## src/rtl/regfile_psr_pkg.sv

```systemverilog
// Shared constants for the register file / PSR slice: flag bit positions,
// branch condition codes and ALU opcodes.
package regfile_psr_pkg;

    localparam int FLAG_C = 0;
    localparam int FLAG_L = 1;
    localparam int FLAG_F = 2;
    localparam int FLAG_Z = 3;
    localparam int FLAG_N = 4;
    localparam int NFLAGS = 5;

    localparam logic [3:0] COND_EQ = 4'd0;
    localparam logic [3:0] COND_NE = 4'd1;
    localparam logic [3:0] COND_CS = 4'd2;
    localparam logic [3:0] COND_CC = 4'd3;
    localparam logic [3:0] COND_HI = 4'd4;
    localparam logic [3:0] COND_LS = 4'd5;
    localparam logic [3:0] COND_GT = 4'd6;
    localparam logic [3:0] COND_LE = 4'd7;
    localparam logic [3:0] COND_FS = 4'd8;
    localparam logic [3:0] COND_FC = 4'd9;
    localparam logic [3:0] COND_LO = 4'd10;
    localparam logic [3:0] COND_HS = 4'd11;
    localparam logic [3:0] COND_LT = 4'd12;
    localparam logic [3:0] COND_GE = 4'd13;
    localparam logic [3:0] COND_UC = 4'd14;
    localparam logic [3:0] COND_NV = 4'd15;

    localparam logic [3:0] OP_ADD  = 4'd0;
    localparam logic [3:0] OP_SUB  = 4'd1;
    localparam logic [3:0] OP_CMP  = 4'd2;
    localparam logic [3:0] OP_AND  = 4'd3;
    localparam logic [3:0] OP_OR   = 4'd4;
    localparam logic [3:0] OP_XOR  = 4'd5;
    localparam logic [3:0] OP_MOV  = 4'd6;
    localparam logic [3:0] OP_LSH  = 4'd7;
    localparam logic [3:0] OP_LUI  = 4'd8;

endpackage

```

## src/rtl/regfile_psr_cond_eval.sv

```systemverilog
// Branch condition evaluation from the registered PSR.
module cond_eval
    import regfile_psr_pkg::*;
(
    input  logic [NFLAGS-1:0] psr,
    input  logic [3:0]        cond,
    output logic              cond_true
);

    logic n, z, f, l, c;

    always_comb begin
        n = psr[FLAG_N];
        z = psr[FLAG_Z];
        f = psr[FLAG_F];
        l = psr[FLAG_L];
        c = psr[FLAG_C];
        cond_true = 1'b0;
        case (cond)
            COND_EQ: cond_true = z;
            COND_NE: cond_true = !z;
            COND_CS: cond_true = c;
            COND_CC: cond_true = !c;
            COND_HI: cond_true = l;
            COND_LS: cond_true = !l;
            COND_GT: cond_true = n;
            COND_LE: cond_true = !n;
            COND_FS: cond_true = f;
            COND_FC: cond_true = !f;
            COND_LO: cond_true = !l && !z;
            COND_HS: cond_true = l || z;
            COND_LT: cond_true = !n && !z;
            COND_GE: cond_true = n || z;
            COND_UC: cond_true = 1'b1;
            default: cond_true = 1'b0;
        endcase
    end

endmodule

```

## src/rtl/regfile_psr.sv

```systemverilog
// Two-read/one-write register file with write-through bypass, plus a
// per-bit maskable processor status register and condition evaluation.
module regfile_psr
    import regfile_psr_pkg::*;
#(
    parameter int DATA_W = 16,
    parameter int NREGS  = 16,
    localparam int AW    = $clog2(NREGS)
) (
    input  logic              clk,
    input  logic              reset_n,
    input  logic [AW-1:0]     raddr_src,
    input  logic [AW-1:0]     raddr_dest,
    output logic [DATA_W-1:0] rdata_src,
    output logic [DATA_W-1:0] rdata_dest,
    input  logic              we,
    input  logic [AW-1:0]     waddr,
    input  logic [DATA_W-1:0] wdata,
    input  logic [4:0]        flags_in,
    input  logic [4:0]        flags_we,
    output logic [4:0]        psr,
    input  logic [3:0]        cond,
    output logic              cond_true
);

    logic [DATA_W-1:0] regs_q [NREGS];
    logic [DATA_W-1:0] regs_d [NREGS];
    logic [4:0]        psr_q, psr_d;

    always_comb begin
        regs_d = regs_q;
        if (we) regs_d[waddr] = wdata;
    end

    // Per-bit mux keeps an X on a masked-off flag from reaching the PSR.
    always_comb begin
        psr_d = psr_q;
        for (int i = 0; i < NFLAGS; i++) begin
            if (flags_we[i]) psr_d[i] = flags_in[i];
        end
    end

    always_ff @(posedge clk) begin
        if (!reset_n) begin
            for (int i = 0; i < NREGS; i++) regs_q[i] <= '0;
            psr_q <= '0;
        end else begin
            regs_q <= regs_d;
            psr_q  <= psr_d;
        end
    end

    always_comb begin
        rdata_src  = (we && raddr_src  == waddr) ? wdata : regs_q[raddr_src];
        rdata_dest = (we && raddr_dest == waddr) ? wdata : regs_q[raddr_dest];
    end

    assign psr = psr_q;

    cond_eval u_cond_eval (
        .psr       (psr_q),
        .cond      (cond),
        .cond_true (cond_true)
    );

endmodule

```

## config.mk

```make
export PLATFORM = ihp-sg13g2
export DESIGN_NAME = regfile_psr
export DESIGN_NICKNAME = d
export VERILOG_FILES = /design/src/rtl/regfile_psr_pkg.sv /design/src/rtl/regfile_psr_cond_eval.sv /design/src/rtl/regfile_psr.sv
export SDC_FILE = /design/constraint.sdc
export NUM_CORES = 1
export LEC_CHECK = 0
export BUFFER_PORTS_ARGS = -buffer_cell sg13g2_buf_4
export CAP_MARGIN = 20
export CORE_UTILIZATION = 56
export DETAILED_ROUTE_END_ITERATION = 12
export PLACE_DENSITY_LB_ADDON = 0.2
export SLEW_MARGIN = 20
export SYNTH_ARGS = -nofsm -noshare
export SYNTH_HDL_FRONTEND = slang
export SYNTH_SLANG_ARGS = --single-unit
```

## constraint.sdc

```tcl
create_clock -name clk -period 0.96 [get_ports clk]
set_input_delay 0.048 -clock clk [delete_from_list [all_inputs] [get_ports clk]]
set_output_delay 0.048 -clock clk [all_outputs]
set_load 0.03 [all_outputs]
```

# After elaboration in Yosys (flattened, before gate mapping)
# Index checks and enable logic that the tools add are counted.
# op_classes
n_lt_le_gt_ge	4
n_eq_ne	16
mux	12
bitwise_logic	3
reduce_logical	13
# op_table
operator	n
$bwmux W256	1
$bmux W16 S4	2
$mux W16	7
$demux W16 S4	1
$eq A4 B4 Y1 const B	7
$eq A4 B3 Y1 const B	4
$ge A5 B5 Y1 const B	3
$not A4 Y5	3
$pmux W1 S15	1
$eq A4 B2 Y1 const B	2
$eq A4 B4 Y1	2
$logic_and A1 B1 Y1	5
$logic_not A1 Y1	5
$lt A5 B1 Y1 const B	1
$eq A4 B1 Y1 const B	1
$logic_not A4 Y1	1
$logic_or A1 B1 Y1	2
# totals
regBits	261
in_bits	45
output_inout_bits	38
wordCells	69

# Logic depth before layout (Yosys ltp)
# Gate-level depths: netlist (run 1).
# depth
ltp_word	6
depth_mapped	8
mapped_depth_nobuf	5

# Modules after synthesis
# From an unflattened synthesis (run 1), not the netlist that was laid out.
# unflattened
cells_unflattened	1167
hier_area_um2	29968.4
# by_module_without_submodules
mod	instances	cells_each	area_each_um2	seq_area_each_um2
regfile_psr	1	1154	29830.6	12786.1
cond_eval	1	13	137.9	0.0

# Least setup slack after synthesis (run 1)
# Ideal clock, no wire load.
# synth_path
path_kind	in2out
startpoint	input raddr_src[3]
endpoint	output rdata_src[11]
t_arrival_ns	0.934
required_ns	0.912
path_slack_ns	-0.022
stages	6
n_path_buf	3
cell_sequence	buf_4 > buf_8 > buf_8 > mux4_1 > mux4_1 > mux2_1
# synth_between
elab_chain_cells	5
elab_cells_between_ends	7
cone_classes	eq/ne (1); mux (4); bitwise (1); reduce/logical (1)
# synth_lines
element	line_no	rtl
start, declared	regfile_psr.sv:12	input logic [AW-1:0] raddr_src,
$not A4 Y5 (implied by the code)	regfile_psr.sv:54	rdata_src = (we && raddr_src == waddr) ? wdata : regs_q[raddr_src];
$bmux W16 S4	regfile_psr.sv:54	
$mux W16 (implied by the code) (2 in a row)	regfile_psr.sv:54	
$mux W16 *	regfile_psr.sv:54	
end, declared	regfile_psr.sv:14	output logic [DATA_W-1:0] rdata_src,
# Every way passes the cells marked *; elsewhere a longest branch is shown, timed or not. The select of a mux whose other input is x is not followed.

# Worst setup path in the final report (run 1)
# layout_path
startpoint	register regs_q[180] in the netlist's numbering
endpoint	output rdata_src[4]
# layout_between
elab_chain_cells	4
# layout_lines
element	line_no	rtl
start, declared	regfile_psr.sv:26	logic [DATA_W-1:0] regs_q [NREGS];
start signal, assigned	regfile_psr.sv:48	regs_q <= regs_d;
$bmux W16 S4	regfile_psr.sv:54	
$mux W16 (implied by the code) (2 in a row)	regfile_psr.sv:54	
$mux W16	regfile_psr.sv:54	
# No other way between the ends. The select of a mux whose other input is x is not followed.

==> impl_metrics.ini, run 1 <==
[clock_network]
cts_buffers = 42
root_buffer = buf_8
worstSkewPairLatency_ps = 300
cts_num_sinks = 261
h-tree-depth = 3
clk_pin_slew_ps = 30
tritoncts = done
clock_path_buffers = 3

[worst_setup_path]
cp_max_fo = 3
crit_path_end_kind = output port
arrival_ps = 1170
start_kind = register
crit_type = reg2out
critPathRequiredTime_ps = 910

[global_routing]
grt-ovfl-total = 0
grt_max_degree = 9
groute.usage.overall_pct = 10.9
antenna_found_initial = 0
use_metal4_pct = 0.168
grt_pass1_vias = 11400
grtUsagemetal3_pct = 16.5
metal2_usage_pct = 28.1
busiest_layer = Metal2
grt_pass1_wl_um = 89600

[power]
pwr_density_cell_nw_per_um2 = 752
p_leak_nw = 1280
finalPower_mw = 27.9
ir_worst_vdd_uv = 8010

[layout]
seqCellArea_um2 = 13100
fill_cells = 2173
fin_nets = 1760
syn2layout_area_growth_pct = 23.6
multiInputGateArea_um2 = 14500
finish.utilization_pct = 70.8
final_cells = 1721
antenna_cells = 0
drive_gt1_share_pct = 27.4

[floorplan]
fp.dieW_um = 267
tap_cells = 0
design.core.area_um2 = 52400
rows = 60
initial_core_util_pct = 57.3
die_y_um = 267
ios = 83
die-area_um2 = 71000

[placement]
placed_cells = 1627
pre_cts_ws_ps = -204
dp_hpwl_um = 44800
gp_congestion = 0.498
io_buffers = 82

[timing]
drv_fanout = 0
setup_violations = 33
max_clock_freq_ghz = 0.819
fin_ws_ps = -262
final_hold_viol_count = 0
period_minus_slack_ps = 1220
fin_worst_skew_ps = 0
rsz0062_at_grt = true
tightest_slew_ps = 240
worst_hold_slack_ps = 16.8
relSlewSlack_pct = 90.4
drv_slew = 0
fin_crit_sh_pct = 127

[synth]
syn-cell-area_um2 = 30000
synth_cells = 1175
avgSynthCellArea_um2 = 25.5
ys_types = 30
ys_warn_count = 1
yosysSeqAreaShare_pct = 42.6
ys_ff_latch = 261

[route]
viasPerCell = 6.15
drt-initial-drc-count = 567
post_drt_wl_per_cell_um = 34.8
ant_nets = 0
drc = 0
drt-total-wl_um = 59900
vias = 10600
drt_pass1_iterations = 5

[outcome]
status = complete, but fails checks
violations = negative setup slack

[run]
maxCapViolations = 0

[worst_hold_path]
hold_path_class = in2reg
area by class of cell:
| cell class | instances | share of cell area [%] |
|---|---|---|
| clock buffers | 50 | 5.53 |
| inverters | 5 | 0.0734 |
| tie cells | 261 | 5.11 |
| flip-flops and latches | 261 | 35.2 |
| repair buffers | 380 | 15.1 |
| multi-input cells | 764 | 39.0 |
worst paths after layout:
| check | slack [ps] | startpoint | cells after the start | to |
|---|---|---|---|---|
| hold / removal | 20 | reset_n | 3 | regs_q[104]$_SDFFE_PN0P_ |
| hold reg to reg | 400 | regs_q[33]$_SDFFE_PN0P_ | 2 | regs_q[33]$_SDFFE_PN0P_ |
| setup / recovery | -260 | regs_q[180]$_SDFFE_PN0P_ | 4 | rdata_src[4] |
| setup reg to reg | 60 | psr[3]$_SDFFE_PN0P_ | 4 | psr[3]$_SDFFE_PN0P_ |
through the flow:
stage	TNS (ps)	cell area, µm²
3_3_place_gp	-29780	34200
5_1_grt	-9700	37100
4_1_cts	-8330	36800
2_1_floorplan	0	32000
6_report	-7340	37100
3_5_place_dp	-32080	34200
registers in the layout, summed over array words and instances (netlist names):
name and flops:
psr 5, regs_q 256
cell usage after synthesis (all sizes together):
library cell | instances | area share [%]
mux2 | 291 | 18
nor2 | 7 | 0.24
nand4 | 1 | 0.036
and2 | 261 | 7.9
inv | 5 | 0.091
mux4 | 161 | 20
buf | 144 | 9.2
tiehi | 1 | 0.024
nor4 | 3 | 0.22
a21oi | 1 | 0.030
nand2 | 7 | 0.22
dfrbpq | 261 | 43
nand3 | 2 | 0.060
o21ai | 4 | 0.12
a22oi | 1 | 0.036
nor2b | 2 | 0.073
xnor2 | 2 | 0.097
xor2 | 4 | 0.19
nor3 | 10 | 0.52
a221oi | 1 | 0.048
nand2b | 6 | 0.24
routing by layer:
layer / vias to the layer above / routed length [µm]
Metal1: 5475 / -
Metal5: - / 0
Metal3: 187 / 24900
Metal2: 4925 / 33800
Metal4: 0 / 1220
timing repair:
action | CTS | global route
resized for setup | 106 | 60
setup buffers | 16 | 13
setup endpoints to repair | 33 | 35
hold endpoints to repair | 10 | 3
hold buffers | 13 | 3
cloned | 0 | 0
pin swaps | 2 | 2
cell families (layout without fill, tap and decap cells):
logic type      Yosys count  in the layout  synth area share, %
flops                   261            261                 42.6
other cells               1            261               0.0242
mux                     452            452                 38.0
xor+xnor                  6              6                0.290
compound gates            7              7                0.236
buf+inv                 149            435                 9.32
simple gates            299            299                 9.49
cell usage in the layout, fill, tap and decap left out, types with 57 or more instances in the layout:
master	count
and2_1	261
buf_1	142
buf_16	57
buf_4	89
buf_8	92
dfrbpq_1	113
dfrbpq_2	148
mux2_1	267
mux4_1	161
tiehi	261
power by group:
part           internal (mW)  total (mW)  switching [mW]
clock                   6.79        10.2            3.42
sequential              15.0        15.0          0.0737
combinational           1.59        2.64            1.05
critical path, stage by stage, from the launching register on:
cell and delay, ps:
dfrbpq_1 190, mux4_1 220, mux4_1 210, mux2_1 140, buf_4 100
(Power assumes the default switching activity.)
==> run 2: changes to the inputs <==
- clock period: 0.96 -> 1.1 ns (I/O delays scaled with it)
==> run 2 against run 1 <==
  * The run still ends with negative setup slack unresolved
  * Clock skew is the same
  * Cell count shrank 2.3%
  * Sequential share of layout area grew 0.49 points
  * Combinational power shrank 15%
  * Critical path type unchanged
  * Largest power group unchanged
==> impl_metrics.ini, run 2 (same netlist as run 1, synthesis figures left out) <==
[worst_setup_path]
crit_path_end_kind = output port
timing.rr.start = psr[3]$_SDFFE_PN0P_
start_kind = register
crit_type = reg2out
arrival_ps = 1160
cp_max_fo = 3
critPathRequiredTime_ps = 1040
setup.worst_path.start = regs_q[69]$_SDFFE_PN0P_

[floorplan]
rows = 60
die_y_um = 267
die-area_um2 = 71000
ios = 83
fp.dieW_um = 267
initial_core_util_pct = 57.3
tap_cells = 0
design.core.area_um2 = 52400

[clock_network]
h-tree-depth = 3
root_buffer = buf_8
cts_num_sinks = 261
clk_pin_slew_ps = 30
clock_path_buffers = 3
worstSkewPairLatency_ps = 300
cts_buffers = 42
tritoncts = done

[timing]
max_clock_freq_ghz = 0.820
fin_ws_ps = -119
final_hold_viol_count = 0
relSlewSlack_pct = 86.6
period_minus_slack_ps = 1220
setup_violations = 33
worst_hold_slack_ps = 26.6
tightest_slew_ps = 335
drv_slew = 0
fin_worst_skew_ps = 0
fin_setup_tns_ps = -2640
drv_fanout = 0
fin_crit_sh_pct = 111
rsz0062_at_grt = true

[layout]
antenna_cells = 0
fin_nets = 1721
drive_gt1_share_pct = 25.0
top_register = regs_q
largest_reg_flops = 256
syn2layout_area_growth_pct = 21.4
finish.utilization_pct = 69.6
fill_cells = 2171
stdcell_area_um2 = 36400
most-common-layout-cells = 285 x mux2_1, 261 x and2_1, 261 x tiehi, 161 x mux4_1, 138 x dfrbpq_1
final_cells = 1682
final_common_cell = mux2_1

[route]
viasPerCell = 6.18
post_drt_wl_per_cell_um = 35.2
ant_nets = 0
drc = 0
drt-initial-drc-count = 577
vias = 10400
drt_pass1_iterations = 4
drt-total-wl_um = 59100

[global_routing]
antenna_found_initial = 0
groute.usage.overall_pct = 10.8
grt-ovfl-total = 0
grt_max_degree = 9
grt_pass1_vias = 11100
grt_pass1_wl_um = 88100

[placement]
placed_cells = 1611
io_buffers = 82
dp_hpwl_um = 43800
pre_cts_ws_ps = -147
gp_congestion = 0.511
place_area_um2 = 33800

[power]
finalPower_mw = 24.3
p_leak_nw = 1310
pwr_density_cell_nw_per_um2 = 666
ir_worst_vdd_uv = 15100

[outcome]
status = complete, but fails checks
violations = negative setup slack

[worst_hold_path]
min_from = wdata[6]
hold_path_class = in2reg

[run]
maxCapViolations = 0
## run 2: cell count changes in the layout (fill, tap and decap cells not counted)
cell           delta
buf_4             -5
buf_8            -14
dlygate4sd3_1     -3
dfrbpq_1         +25
buf_2            +12
buf_1            -29
dfrbpq_2         -25
mux2_2           -18
mux2_1           +18
## run 2: critical path, stage by stage, from the launching register on
cell,delay (ps)
dfrbpq_1,190
mux4_1,210
mux4_1,200
mux2_2,170
buf_8,100
## run 2: power breakdown
part / internal [mW] / switching [mW]
logic: 1.34 / 0.902
clock network: 5.93 / 3.00
registers: 13.0 / 0.0654
## run 2: layout make-up
type / count / area, µm² / share of cell area, %
timing repair buffer: 341 / 5040 / 13.8
tie: 261 / 1890 / 5.20
inverter: 5 / 27.2 / 0.0747
clock buffer: 50 / 2050 / 5.62
sequential: 261 / 13000 / 35.7
multi-input combinational: 764 / 14400 / 39.6
## run 2: what timing repair did
item | 4_1_cts | 5_1_grt
setup endpoints to repair | 33 | 33
gates resized for setup | 97 | 41
pin swaps | 1 | 3
hold buffers | 11 | 1
setup buffers | 3 | 6
hold endpoints to repair | 7 | 1
cloned | 0 | 0
## run 2: worst paths after layout
| kind | cells after the start | end | slack [ps] |
|---|---|---|---|
| min | 3 | regs_q[70]$_SDFFE_PN0P_ | 30 |
| min reg2reg | 2 | regs_q[107]$_SDFFE_PN0P_ | 400 |
| max | 4 | rdata_src[5] | -120 |
| max reg2reg | 4 | psr[3]$_SDFFE_PN0P_ | 150 |
## run 2: routing by layer
metal   routed length (µm)  part of all wire (%)  global-route usage, %  vias to the layer above
Metal1                   -                     -                      -                     5392
Metal2               32400                    55                   27.4                     4794
Metal3               25200                    43                   16.6                      209
Metal4                1520                   2.6                  0.144                        2
Metal5                  14                 0.024                      0                        -
==> run 3: changes to the inputs <==
- CORE_UTILIZATION: 56 -> 57
- CTS_BUF_LIST: not set -> sg13g2_buf_4
==> run 3 against run 2 <==
  * The run still ends with negative setup slack unresolved
  * Design area down 2.3%
  * Register-to-register slack about the same
  * Sequential share of layout area is 0.99 points higher
  * Clock power shrank 50%
  * Setup slack lost 120 ps
  * Sequential power is essentially flat
  * Global-route usage grew 0.41 points
  * Largest power group unchanged
==> impl_metrics.ini, run 3 (same netlist as run 1, synthesis figures left out) <==
[layout]
largest_reg_flops = 256
fin_nets = 1745
finish.utilization_pct = 68.6
final_common_cell = mux2_1
stdcell_area_um2 = 35600
most-common-layout-cells = 288 x mux2_1, 261 x and2_1, 261 x tiehi, 161 x mux4_1, 149 x dfrbpq_2
antenna_cells = 0
top_register = regs_q
drive_gt1_share_pct = 26.2
syn2layout_area_growth_pct = 18.6
final_cells = 1730

[clock_network]
root_buffer = buf_4
clk_pin_slew_ps = 50
h-tree-depth = 3
cts_buffers = 57
clock_path_buffers = 3
worstSkewPairLatency_ps = 390
tritoncts = done
cts_num_sinks = 261

[route]
drt-total-wl_um = 59600
viasPerCell = 6.16
wl_metal4_um = 1250
post_drt_wl_per_cell_um = 34.5
ant_nets = 0
drc = 0
drt-initial-drc-count = 627
vias = 10700
drt_pass1_iterations = 4
drt-metal2-wl_um = 32300
dr_wl_metal3_um = 26000

[timing]
drv_fanout = 0
relSlewSlack_pct = 79.1
rsz0062_at_grt = true
period_minus_slack_ps = 1340
tightest_slew_ps = 523
fin_crit_sh_pct = 122
final_hold_viol_count = 0
fin_worst_skew_ps = 0
drv_slew = 0
fin_ws_ps = -237
setup_violations = 33
max_clock_freq_ghz = 0.748

[power]
pwr_density_cell_nw_per_um2 = 555
p_leak_nw = 1290
ir_worst_vdd_uv = 8990
finalPower_mw = 19.8

[global_routing]
grt-ovfl-total = 0
grt_pass1_vias = 11300
groute.usage.overall_pct = 11.2
antenna_found_initial = 0
grt_max_degree = 9
grt_pass1_wl_um = 88900

[worst_setup_path]
r2r_slack_ps = 150
crit_type = reg2out
timing.rr.start = psr[4]$_SDFFE_PN0P_
r2r_end = psr[4]$_SDFFE_PN0P_
arrival_ps = 1280
rr_worst_depth = 4
critPathRequiredTime_ps = 1040
cp_max_fo = 3
crit_path_end_kind = output port
start_kind = register
setup.worst_path.start = regs_q[168]$_SDFFE_PN0P_
endpoint = rdata_src[8]

[floorplan]
fp.dieW_um = 264
ios = 83
die-area_um2 = 69900
die_y_um = 264
tap_cells = 0
rows = 60
initial_core_util_pct = 57.8
design.core.area_um2 = 51900

[run]
maxCapViolations = 0

[worst_hold_path]
hold_path_class = in2reg

[placement]
gp_congestion = 0.509
dp_hpwl_um = 44200
place_area_um2 = 33700
pre_cts_ws_ps = -115
placed_cells = 1595
io_buffers = 82

[outcome]
violations = negative setup slack
status = complete, but fails checks
## run 3: critical path: stages (launching register included)
cell and delay [ps]:
dfrbpq_2 200, mux4_1 190, mux4_1 240, mux2_1 150
buf_8 90
## run 3: metrics by stage
step | hold slack (ps) | setup TNS, ps
floorplan | 198 | 0
global placement | 269 | -1180
detailed placement | 278 | -1790
CTS | 71.7 | -6690
global route | 65.2 | -8810
finish | 94.8 | -5930
## run 3: area by class of cell
cell class              instances  area, µm²
clock inverters                32        198
repair buffers                350       5160
tie cells                     261       1890
inverters                       5       27.2
multi-input cells             764      14400
flip-flops and latches        261      13100
fillers                      2256      16300
clock buffers                  57        827
## run 3: where the power goes
| group | switching, mW | internal, mW |
|---|---|---|
| logic | 0.903 | 1.33 |
| clock network | 2.46 | 2.01 |
| registers | 0.0648 | 13.0 |
| total | 3.43 | 16.3 |
## run 3: per-layer routing
metal	vias to the layer above	track usage (%)	share of wire [%]
Metal5	-	0	0
Metal1	5470	-	-
Metal2	5029	28.2	54
Metal4	0	0.0678	2.1
Metal3	155	17.4	44
## run 3: repair_timing
| item | 4_1_cts | 5_1_grt |
|---|---|---|
| setup endpoints to repair | 33 | 33 |
| pin swaps | 2 | 2 |
| setup buffers | 7 | 15 |
| endpoints found under the hold margin | 55 | 0 |
| hold buffers | 24 | 0 |
| gates resized for setup | 116 | 42 |
## run 3: worst min path at each step
| stage | endpoint | depth (start not counted) | from |
|---|---|---|---|
| 2_1_floorplan | psr[2]$_SDFFE_PN0P_ | 2 | flags_we[2] |
| 3_3_place_gp | regs_q[225]$_SDFFE_PN0P_ | 2 | reset_n |
| 3_5_place_dp | regs_q[225]$_SDFFE_PN0P_ | 2 | reset_n |
| 4_1_cts | regs_q[7]$_SDFFE_PN0P_ | 4 | wdata[7] |
| 5_1_grt | regs_q[87]$_SDFFE_PN0P_ | 4 | wdata[7] |
| 6_report | regs_q[7]$_SDFFE_PN0P_ | 4 | wdata[7] |
